<file path="src/rtl/heart_player_if.sv">
// heart_player_if: ROM/LED bundle between heart_player (master) and its ROM/board side (slave).
// Signals: enable (playback enable), address (ROM select), db_entry (ROM data),
//          led (LED drive), frame_strobe (new-pattern pulse).
interface heart_player_if;
  logic       enable;
  logic [2:0] address;
  logic [7:0] db_entry;
  logic [7:0] led;
  logic       frame_strobe;
  modport master (input enable, db_entry, output address, led, frame_strobe);
  modport slave (output enable, db_entry, input address, led, frame_strobe);
endinterface

</file>
<file path="src/rtl/heart_player.sv">
// heart_player: sequences the 8-entry heart ROM and plays each pattern as PWM fade-in, hold, fade-out.
// Ports: clk, rst_n (async active-low), bus (heart_player_if.master:
//        enable in, db_entry in, address out, led out, frame_strobe out).
// Macro HEART_GAMMA_EN: squared (perceptual) duty curve during fades; linear when undefined.
module heart_player #(
  parameter int PRESCALE     = 4096,
  parameter int PWM_BITS     = 4,
  parameter int HOLD_PERIODS = 16
) (
  input logic           clk,
  input logic           rst_n,
  heart_player_if.master bus
);
  localparam int PW = PRESCALE > 1 ? $clog2(PRESCALE) : 1;
  localparam int HW = $clog2(HOLD_PERIODS) + 1;
  localparam logic [PWM_BITS-1:0] MAX = '1;
  typedef enum logic [2:0] {IDLE, LOAD, FADE_IN, HOLD, FADE_OUT, ADVANCE} state_t;
  state_t              state_q;
  logic [2:0]          address_q;
  logic [7:0]          led_q, pattern_q;
  logic                strobe_q;
  logic [PWM_BITS-1:0] level_q, pwm_q, duty_d;
  logic [PW-1:0]       presc_q;
  logic [HW-1:0]       hold_q;
  logic                tick_d, period_end_d;
  assign tick_d       = presc_q == PW'(PRESCALE - 1);
  assign period_end_d = tick_d && pwm_q == MAX;
`ifdef HEART_GAMMA_EN
  // upper half of level^2 gives the perceptual curve
  assign duty_d = PWM_BITS'(({{PWM_BITS{1'b0}}, level_q} * {{PWM_BITS{1'b0}}, level_q}) >> PWM_BITS);
`else
  assign duty_d = level_q;
`endif
  assign bus.address      = address_q;
  assign bus.led          = led_q;
  assign bus.frame_strobe = strobe_q;
  always_ff @(posedge clk or negedge rst_n)
    if (!rst_n) begin
      state_q   <= IDLE;
      address_q <= '0;
      led_q     <= '0;
      strobe_q  <= 1'b0;
      pattern_q <= '0;
      level_q   <= '0;
      presc_q   <= '0;
      pwm_q     <= '0;
      hold_q    <= '0;
    end else begin
      strobe_q <= 1'b0;
      if (state_q != IDLE && !bus.enable) begin
        // pause: address and pattern survive so the same frame restarts
        state_q <= IDLE;
        led_q   <= '0;
        level_q <= '0;
        presc_q <= '0;
        pwm_q   <= '0;
        hold_q  <= '0;
      end else begin
        presc_q <= tick_d ? '0 : presc_q + 1'b1;
        pwm_q   <= tick_d ? pwm_q + 1'b1 : pwm_q;
        led_q   <= state_q == HOLD ? pattern_q :
                   (state_q == FADE_IN || state_q == FADE_OUT) ? pattern_q & {8{pwm_q < duty_d}} : '0;
        case (state_q)
          IDLE: begin
            presc_q <= '0;
            pwm_q   <= '0;
            if (bus.enable) state_q <= LOAD;
          end
          LOAD: begin
            pattern_q <= bus.db_entry;
            strobe_q  <= 1'b1;
            presc_q   <= '0;
            pwm_q     <= '0;
            level_q   <= '0;
            state_q   <= FADE_IN;
          end
          FADE_IN:
            if (period_end_d) begin
              if (level_q == MAX) begin
                state_q <= HOLD;
                hold_q  <= '0;
              end else level_q <= level_q + 1'b1;
            end
          HOLD:
            if (period_end_d) begin
              hold_q <= hold_q + 1'b1;
              if (hold_q == HW'(HOLD_PERIODS - 1)) begin
                state_q <= FADE_OUT;
                level_q <= MAX;
              end
            end
          FADE_OUT:
            if (period_end_d) begin
              if (level_q == '0) state_q <= ADVANCE;
              else level_q <= level_q - 1'b1;
            end
          ADVANCE: begin
            address_q <= address_q + 1'b1;
            state_q   <= LOAD;
          end
          default: state_q <= IDLE;
        endcase
      end
    end
endmodule

</file>
<file path="src/flat_wrapper.sv">
// flat-port wrapper written by rule: the top's interface ports become plain ports
module heart_player_flat 
#(
  parameter int PRESCALE     = 4096,
  parameter int PWM_BITS     = 4,
  parameter int HOLD_PERIODS = 16
)
  (clk, rst_n, bus_enable, bus_db_entry, bus_address, bus_led, bus_frame_strobe);
  heart_player_if bus_i ();
  input logic clk;
  input logic rst_n;
  input wire logic [$bits(bus_i.enable)-1:0] bus_enable;
  input wire logic [$bits(bus_i.db_entry)-1:0] bus_db_entry;
  output wire logic [$bits(bus_i.address)-1:0] bus_address;
  output wire logic [$bits(bus_i.led)-1:0] bus_led;
  output wire logic [$bits(bus_i.frame_strobe)-1:0] bus_frame_strobe;
  assign bus_i.enable = bus_enable;
  assign bus_i.db_entry = bus_db_entry;
  assign bus_address = bus_i.address;
  assign bus_led = bus_i.led;
  assign bus_frame_strobe = bus_i.frame_strobe;
  heart_player #(.PRESCALE(PRESCALE), .PWM_BITS(PWM_BITS), .HOLD_PERIODS(HOLD_PERIODS)) u_core (.clk(clk), .rst_n(rst_n), .bus(bus_i));
endmodule
</file>
<file path="config.mk">
export PLATFORM = ihp-sg13g2
export DESIGN_NAME = heart_player_flat
export DESIGN_NICKNAME = d
export VERILOG_FILES = /design/src/rtl/heart_player_if.sv /design/src/rtl/heart_player.sv /design/src/flat_wrapper.sv
export SDC_FILE = /design/constraint.sdc
export NUM_CORES = 1
export LEC_CHECK = 0
export ABC_AREA = 1
export BUFFER_PORTS_ARGS = -buffer_cell sg13g2_buf_2
export CAP_MARGIN = 20
export CELL_PAD_IN_SITES_DETAIL_PLACEMENT = 1
export CELL_PAD_IN_SITES_GLOBAL_PLACEMENT = 1
export CORE_MARGIN = 25
export CORE_UTILIZATION = 29
export CTS_CLUSTER_SIZE = 4
export DETAILED_ROUTE_END_ITERATION = 8
export HOLD_SLACK_MARGIN = 0.1
export PLACE_DENSITY = 0.56
export SKIP_LAST_GASP = 1
export SYNTH_ARGS = -nofsm -noshare
export SYNTH_HDL_FRONTEND = slang
export SYNTH_SLANG_ARGS = --single-unit
</file>
<file path="constraint.sdc">
create_clock -name clk -period 2.05 [get_ports clk]
set_input_delay 0.3075 -clock clk [delete_from_list [all_inputs] [get_ports clk]]
set_output_delay 0.3075 -clock clk [all_outputs]
set_load 0.01 [all_outputs]
</file>
==> results of run 1 <==
[state kept, by name, indices dropped and copies added, names as in the netlist]
signal,flops
u_core.presc_q,12
u_core.bus.led,8
u_core.pattern_q,8
u_core.hold_q,5
u_core.duty_d,4
u_core.pwm_q,4
u_core.bus.address,3
u_core.state_q,3
u_core.bus.frame_strobe,1
[logic make-up after synthesis]
| logic type | share of synthesized area [%] |
|---|---|
| AO/OA/AOI/OAI | 7.276 |
| flip-flops | 55.48 |
| buffers and inverters | 5.950 |
| AND/OR/NAND/NOR | 29.24 |
| XOR/XNOR | 2.055 |
[final timing paths]
path | startpoint | endpoint | slack (ns)
setup / recovery | u_core.presc_q[1] | u_core.hold_q[0] | 0.29
hold / removal | bus_db_entry[3] | u_core.pattern_q[3] | 0.25
setup reg to reg | u_core.presc_q[1] | u_core.hold_q[0] | 0.29
hold reg to reg | u_core.pattern_q[0] | u_core.bus.led[0] | 0.27
max in group asynchronous | rst_n | u_core.pattern_q[2] | 1.27
min in group asynchronous | rst_n | u_core.pattern_q[6] | 0.28
[per-stage QoR]
| stage | hold WS, ns | instances | utilization [%] |
|---|---|---|---|
| CTS | 0.2372 | 327 | 33.11 |
| detailed placement | 0.2726 | 318 | 32.18 |
| finish | 0.2499 | 327 | 33.11 |
| global placement | 0.2702 | 318 | 32.18 |
| floorplan | 0.2586 | 284 | - |
| global route | 0.2252 | 327 | 33.11 |
[worst register-to-register path, stage delays in order (launching register included)]
cell      delay, ns
dfrbpq_1       0.20
nand3_1        0.15
nor3_2         0.14
nand4_1        0.21
nor3_2         0.16
nand4_1        0.11
buf_1          0.16
a21oi_2        0.13
buf_1          0.16
nand2_2        0.11
nand2_1        0.06
nand2_1        0.05
[synthesized netlist by cell type (all sizes together)]
| cell | n | share of area (%) |
|---|---|---|
| a21oi | 20 | 4.5 |
| a22oi | 2 | 0.51 |
| xnor2 | 5 | 1.7 |
| buf | 4 | 0.68 |
| o21ai | 9 | 1.9 |
| nand2b | 3 | 0.64 |
| dfrbpq | 48 | 55 |
| nor2b | 3 | 0.64 |
| nand4 | 3 | 0.77 |
| inv | 41 | 5.3 |
| a21o | 1 | 0.30 |
| nand3 | 17 | 3.6 |
| nor2 | 47 | 8.0 |
| nor3 | 30 | 6.8 |
| nor4 | 1 | 0.26 |
| nand2 | 49 | 8.5 |
| xor2 | 1 | 0.34 |
[where the power goes]
part | switching [mW] | internal (mW)
Clock | 0.189 | 0.161
Combinational | 0.359 | 0.196
Sequential | 0.0775 | 1.54
Total | 0.626 | 1.90
[per-layer routing]
metal / share of wire (%) / track usage (%) / routed length [um] / up-vias
Metal5: 0 / 0 / 0 / -
Metal4: 0.35 / 0 / 26 / 0
Metal3: 46 / 6.404 / 3406 / 4
Metal2: 54 / 8.429 / 3987 / 829
Metal1: - / - / - / 1036
[layout make-up]
| class | instances | area, um2 | share of cell area (%) |
|---|---|---|---|
| inverter | 41 | 223.2 | 4.793 |
| multi-input combinational | 191 | 1635 | 35.11 |
| timing repair buffer | 38 | 315.7 | 6.781 |
| sequential | 48 | 2351 | 50.51 |
| clock buffer | 9 | 130.6 | 2.806 |
==> summary.txt, run 1 <==
Status
  – Run status: complete, no violations

Yosys
  – Post-Synthesis Cells: 284
  – Mean Syn Cell Area: 14.92 um2
  – Mapped Area: 4238 um2
  – Yosys cell types: 20
  – Seq/Total Area, Yosys: 55.48%
  – Flops & latches, synth: 48
  – Syn Nets: 295
  – Synthesis warning total: 1

STA
  – Final setup viols: 0
  – Slew headroom: 79.01%
  – Max-fanout violation count: 0
  – RSZ-0062 raised after global routing: no
  – Final Hold Fails: 0
  – Final period utilization: 85.72%
  – Slew Limit Fails: 0
  – Worst slew pin tran: 0.5264 ns
  – Clk_skew: 0.007664 ns
  – Setup TNS: 0 ns
  – Period minus WS final: about 1.8 ns
  – Max Clk Rate: 569.0 MHz
  – Final setup margin: 0.2927 ns

Final layout
  – Share of cells above drive strength 1: 11.01%
  – Fillers: 1036
  – Layout area overhead: 9.846%
  – Post-layout nets: 340
  – Most frequent cells in the layout: 48 x nand2_1, 48 x dfrbpq_1, 47 x nor2_1
  – Antenna diode count: 0
  – Post-route cell area: 4656 um2

Clock tree
  – Hold Buf Count CTS: 0
  – # Post-CTS Setup Buffers: 0
  – CTS Buffer Depth: 2
  – CTS Sinks: between 40 and 50
  – Htree depth: 3
  – CTS Root Cell: buf_4
  – Clock Pin Slew Worst Setup and Hold Paths: 0.05 ns
  – Clock latency on the worst-skew pair: 0.23 ns
  – CTS Buf Count: 9
  – CTS tree: built
  – CTS resizes: 0

Worst setup path
  – Arrival time of the worst setup path: 1.87 ns
  – Critical path buffers and inverters: 2
  – Crit-path leading delay family: simple AND/OR/NAND/NOR gates
  – Crit start category: register
  – CP Cell Sequence: nand3_1 > nor3_2 > nand4_1 > nor3_2 > nand4_1 > buf_1 > a21oi_2 > buf_1 > nand2_2 > nand2_1 > nand2_1
  – Slowest CP cell: nand4_1
  – CP required: 2.16 ns
  – Worst Path Max Fanout: 6
  – Reg2Reg Depth: 11
  – Crit. End Element: register
  – Instance count on the critical path: 11
  – CP peak stage delay: roughly 0.21 ns
  – Crit Path Category: reg2reg

Hold path
  – Worst hold path depth: 3
  – Min-delay worst type: in2reg

Placed design
  – Placed cell area: 4525 um2
  – Final HPWL from detailed placement: 5.762 mm
  – Placer congestion estimate: 0.4725
  – Post-Place Setup Slack: 0.2883 ns
  – Buffers added on ports: 22

Pwr
  – Leakage power: around 570 nW
  – VDD IR max: 6086 uV
  – Tot Pwr: 2.526 mW
  – PD cells: 542.6 nW/um2

Die
  – Starting density of the core: 30.14%
  – Die footprint: 29210 um2
  – Tapcell count: 0
  – Die Span X: 170.9 um
  – Row count: 31
  – Die height: about 170 um
  – Core box area: 14060 um2
  – # IOs: 23

Global route
  – Largest net degree at the start of global routing: 9
  – Vias in the first global route: 2029
  – GR Util All Layers: 3.658%
  – Gr ovfl total: 0
  – Initial antenna violation count: 0
  – Global-route wire length before repair: between 10 and 15 mm

Drt
  – Post-DRT Antenna Nets: 0
  – DR WL/cell: 22.69 um
  – Vias: 1869
  – Vias/cell: 5.716
  – Drt pass-1 iters: 4
  – DRC violations left: 0
  – Post-Route WL: 7.420 mm
  – Initial DRC Count: between 60 and 70

Run
  – Max-Cap Viols: 0
Power figures use the tool's default switching activity.
==> inputs of run 2 (changes only) <==
- RECOVER_POWER: not set -> 25
- SKIP_CTS_REPAIR_TIMING: not set -> 1
==> run 2 against run 1 <==
Effect of this change: total power barely moved; sequential cell count stayed put; count of clock-buffer cells in the layout is the same; critical path type unchanged.
==> summary.txt, run 2 (synthesized netlist as in run 1, its figures left out) <==
Pwr
  – VDD IR max: 6086 uV
  – Clock power share: 13.9%
  – Net Sw Frac: 24.78%
  – Share of power burned in combinational logic: 22.0%
  – PD cells: 542.8 nW/um2
  – Leakage power: 572.2 nW
  – Sequential power share: 64.1%
  – Psw: 0.6261 mW
  – Internal: approximately 1.9 mW

Die
  – Die height: 170.9 um
  – Die Span X: 170.9 um
  – Starting density of the core: 30.14%
  – Die footprint: ~30000 um2
  – Row count: 31
  – Tapcell count: 0
  – Core box area: 14060 um2
  – # IOs: 23

STA
  – Period minus WS final: 1.757 ns
  – RSZ-0062 raised after global routing: no
  – Slew Limit Fails: 0
  – Slew headroom: 79.00%
  – Setup TNS: 0 ns
  – Hold_ws: 0.2498 ns
  – Clk_skew: ~0.0077 ns
  – Final period utilization: 85.72%
  – Final setup viols: 0
  – Max Clk Rate: 569.0 MHz
  – Final Hold Fails: 0
  – Worst slew pin tran: about 0.53 ns
  – Max-fanout violation count: 0

Clock tree
  – CTS Sinks: 48
  – Clock latency on the worst-skew pair: approximately 0.23 ns
  – CTS Buffer Depth: 2
  – Clock Pin Slew Worst Setup and Hold Paths: 0.05 ns
  – CTS tree: built
  – CTS Buf Count: 9
  – CTS Root Cell: buf_4
  – Htree depth: 3

Worst setup path
  – Arrival time of the worst setup path: 1.87 ns
  – R2r startpoint: u_core.presc_q[1]
  – Setup crit start: u_core.presc_q[1]
  – Crit start category: register
  – Worst R2R Setup Slack: 0.29 ns
  – Crit Path Category: reg2reg
  – CP peak stage delay: 0.21 ns
  – CP Cell Sequence: nand3_1 > nor3_2 > nand4_1 > nor3_2 > nand4_1 > buf_1 > a21oi_2 > buf_1 > nand2_2 > nand2_1 > nand2_1
  – Worst Path Max Fanout: 6
  – CP required: approximately 2.2 ns
  – Slowest CP cell: nand4_1
  – Crit. End Element: register

Global route
  – Global-route wire length before repair: 12.14 mm
  – GR Util All Layers: 3.658%
  – Vias in the first global route: 2029
  – Initial antenna violation count: 0
  – Gr ovfl total: 0
  – Largest net degree at the start of global routing: 9

Drt
  – Post-DRT Antenna Nets: 0
  – Vias: 1871
  – DRC violations left: 0
  – DR WL/cell: 22.69 um
  – Initial DRC Count: 59
  – Drt pass-1 iters: 4
  – Post-Route WL: 7.419 mm
  – Vias/cell: 5.722

Placed design
  – Placer congestion estimate: 0.4725
  – Buffers added on ports: 22
  – Final HPWL from detailed placement: around 5.8 mm

Final layout
  – Post-layout nets: 340
  – Max reg flops: 12
  – Antenna diode count: 0
  – Share of cells above drive strength 1: between 10% and 20%
  – Post-layout util: roughly 33%
  – Layout area overhead: 9.803%
  – Most frequent cells in the layout: 48 x nand2_1, 48 x dfrbpq_1, 47 x nor2_1
  – Top reg by flops: u_core.presc_q

Status
  – Run status: complete, no violations

Hold path
  – Min-delay src: bus_db_entry[3]
  – Min-delay worst type: in2reg

Run
  – Max-Cap Viols: 0
run 2: changes by cell type in the layout (fill, tap and decap cells not counted):
cell   delta
buf_1     +1
buf_2     -1
run 2: power groups by stage:
| stage | clock network, mW | logic (mW) | registers (mW) |
|---|---|---|---|
| finish | 0.351 | 0.555 | 1.62 |
| global route | 0.405 | 0.635 | 1.64 |
| CTS | 0.376 | 0.568 | 1.62 |
| detailed placement | 0 | 0.565 | 1.64 |
| global placement | 0 | 0.557 | 1.64 |
| floorplan | 0 | 0.357 | 1.63 |
run 2: critical path, delay by kind of cell, from the launching register on:
kind,cells,cell delay (ns)
AO/OA/AOI/OAI,1,0.13
buffers and inverters,2,0.32
flip-flops,1,0.20
AND/OR/NAND/NOR,8,0.99
run 2: path summary, 6_finish.rpt:
kind	to	cells past startpoint
worst min-delay path	u_core.pattern_q[3]	3
max in group asynchronous	u_core.pattern_q[2]	3
worst min register to register	u_core.bus.led[0]	2
worst max register to register	u_core.hold_q[0]	11
worst max-delay path	u_core.hold_q[0]	11
min in group asynchronous	u_core.pattern_q[6]	1
run 2: per-stage QoR:
step,instance area (um2),std cells,total power [mW],worst slack (ns)
detailed placement,4525,318,2.207,0.2883
finish,4654,327,2.526,0.2927
global route,4654,327,2.678,0.08242
floorplan,4238,284,1.987,0.4960
global placement,4525,318,2.198,0.3272
CTS,4656,327,2.567,0.2616
run 2: area by class of cell:
type | instances | area (um2)
fillers | 1037 | 9408
flip-flops and latches | 48 | 2351
multi-input cells | 191 | 1635
inverters | 41 | 223.2
clock buffers | 9 | 130.6
repair buffers | 38 | 313.9
run 2: metal layers:
layer	routed length [um]	vias up	track usage, %
Metal2	3989	830	8.429
Metal3	3405	4	6.404
Metal4	25	0	0
Metal1	-	1037	-
Metal5	0	-	0
==> inputs of run 3 (changes only) <==
- CORE_ASPECT_RATIO: not set -> 0.8
==> run 3 against run 2 <==
Effect of this change: core utilization decreased by 0.38 points; maximum frequency increased by 0.33%; clock power is 2% higher; global-route usage is essentially flat; via count up 1.1%; combinational power is 2% lower; register-to-register slack about the same; sequential power about the same; clock skew shrank 0.0025 ns; sequential cell count unchanged; largest power group unchanged; highest routed layer unchanged.
==> summary.txt, run 3 (synthesized netlist as in run 1, its figures left out) <==
Status
  – Run status: complete, no violations

Final layout
  – Antenna diode count: 0
  – Post-layout nets: 340
  – Top reg by flops: u_core.presc_q
  – Max reg flops: 12
  – Post-layout util: between 30% and 40%
  – Non-Filler Instances: 327
  – Most frequent cells in the layout: 48 x nand2_1, 48 x dfrbpq_1, 47 x nor2_1
  – Post-route cell area: 4654 um2
  – Share of cells above drive strength 1: 10.70%
  – Layout area overhead: 9.803%

Die
  – Starting density of the core: between 20% and 30%
  – Die height: 158.1 um
  – Die footprint: 29280 um2
  – Die Span X: 185.2 um
  – Core box area: 14220 um2
  – # IOs: 23
  – Tapcell count: 0
  – Row count: 28

STA
  – Final setup viols: 0
  – Period minus WS final: 1.752 ns
  – Worst slew pin tran: 0.4152 ns
  – Final period utilization: between 80% and 90%
  – Max Clk Rate: approximately 570 MHz
  – RSZ-0062 raised after global routing: no
  – Slew headroom: between 80 and 90%
  – Setup TNS: 0 ns
  – Clk_skew: 0.005175 ns
  – Final Hold Fails: 0
  – Final setup margin: 0.2985 ns
  – Slew Limit Fails: 0
  – Max-fanout violation count: 0
  – Hold_ws: 0.2520 ns

Worst setup path
  – Worst Path Max Fanout: 7
  – Crit. End Element: register
  – R2r startpoint: u_core.presc_q[0]
  – Reg2Reg Depth: 11
  – Reg-to-reg endpoint: u_core.hold_q[0]
  – Crit Path Category: reg2reg
  – CP required: 2.17 ns
  – Worst R2R Setup Slack: 0.30 ns
  – Crit start category: register
  – Arrival time of the worst setup path: 1.87 ns

Pwr
  – Tot Pwr: 2.520 mW
  – VDD IR max: 3195 uV
  – PD cells: 541.5 nW/um2
  – Leakage power: 578.2 nW

Placed design
  – Post-Place Setup Slack: 0.2889 ns
  – DP Cell Count: roughly 320
  – Placed cell area: about 4500 um2
  – Placer congestion estimate: approximately 0.47
  – Final HPWL from detailed placement: 5.641 mm
  – Buffers added on ports: 22

Clock tree
  – CTS Buf Count: 9
  – Clock Pin Slew Worst Setup and Hold Paths: 0.05 ns
  – Clock latency on the worst-skew pair: 0.23 ns
  – CTS tree: built
  – Htree depth: 3
  – CTS Buffer Depth: 2
  – CTS Sinks: between 40 and 50
  – CTS Root Cell: buf_4

Run
  – Max-Cap Viols: 0

Drt
  – DRC violations left: 0
  – Post-Route WL: 7.214 mm
  – Metal3 WL: 3.444 mm
  – Post-DRT Antenna Nets: 0
  – Initial DRC Count: 73
  – Vias/cell: 5.786
  – Drt pass-1 iters: 4
  – Vias: 1892
  – DR WL/cell: 22.06 um
  – Metal2 wire length: 3.751 mm
  – Metal4 WL: approximately 18 um

Hold path
  – Min-delay src: bus_db_entry[5]
  – Worst hold path depth: 3
  – Min-delay worst type: in2reg
  – Hold Path Sink: u_core.pattern_q[5]

Global route
  – Initial antenna violation count: 0
  – GR Util All Layers: ~3.7%
  – Largest net degree at the start of global routing: 9
  – Gr ovfl total: 0
  – Global-route wire length before repair: roughly 12 mm
  – Vias in the first global route: 2069
## run 3: cell counts in the layout (fill, tap and decap cells not counted)
Identical to the previous run, type by type.
## run 3: where the power goes
part	switching (mW)	internal (mW)
Combinational	0.347	0.195
Sequential	0.0789	1.54
Clock	0.195	0.161
## run 3: worst max-delay path: stages, from the launching register on
cell	delay, ns
dfrbpq_1	0.21
nand3_1	0.14
nor3_2	0.15
nand4_1	0.20
nor3_2	0.16
nand4_1	0.14
buf_1	0.16
a21oi_2	0.11
buf_1	0.17
nand2_2	0.11
nand2_1	0.05
nand2_1	0.05
## run 3: worst max-delay path by stage
stage / from / endpoint / cells past startpoint
after floorplan: u_core.presc_q[0] / u_core.duty_d[0] / 9
after global placement: u_core.presc_q[0] / u_core.hold_q[4] / 11
after detailed placement: u_core.presc_q[0] / u_core.hold_q[0] / 11
after CTS: u_core.presc_q[0] / u_core.hold_q[0] / 11
after global routing: u_core.presc_q[0] / u_core.hold_q[3] / 11
final: u_core.presc_q[0] / u_core.hold_q[0] / 11
## run 3: layer usage
| metal | GRT usage [%] | vias to the layer above | part of all wire, % |
|---|---|---|---|
| Metal1 | - | 1040 | - |
| Metal2 | 8.567 | 846 | 52 |
| Metal3 | 6.372 | 6 | 48 |
| Metal4 | 0 | 0 | 0.25 |
| Metal5 | 0 | - | 0 |
## run 3: cell type report
cell class | count | area (um2)
Timing Repair Buffer | 38 | 313.9
Clock buffer | 9 | 130.6
Multi-Input combinational cell | 191 | 1635
Fill cell | 1058 | 9571
Sequential cell | 48 | 2351
Inverter | 41 | 223.2
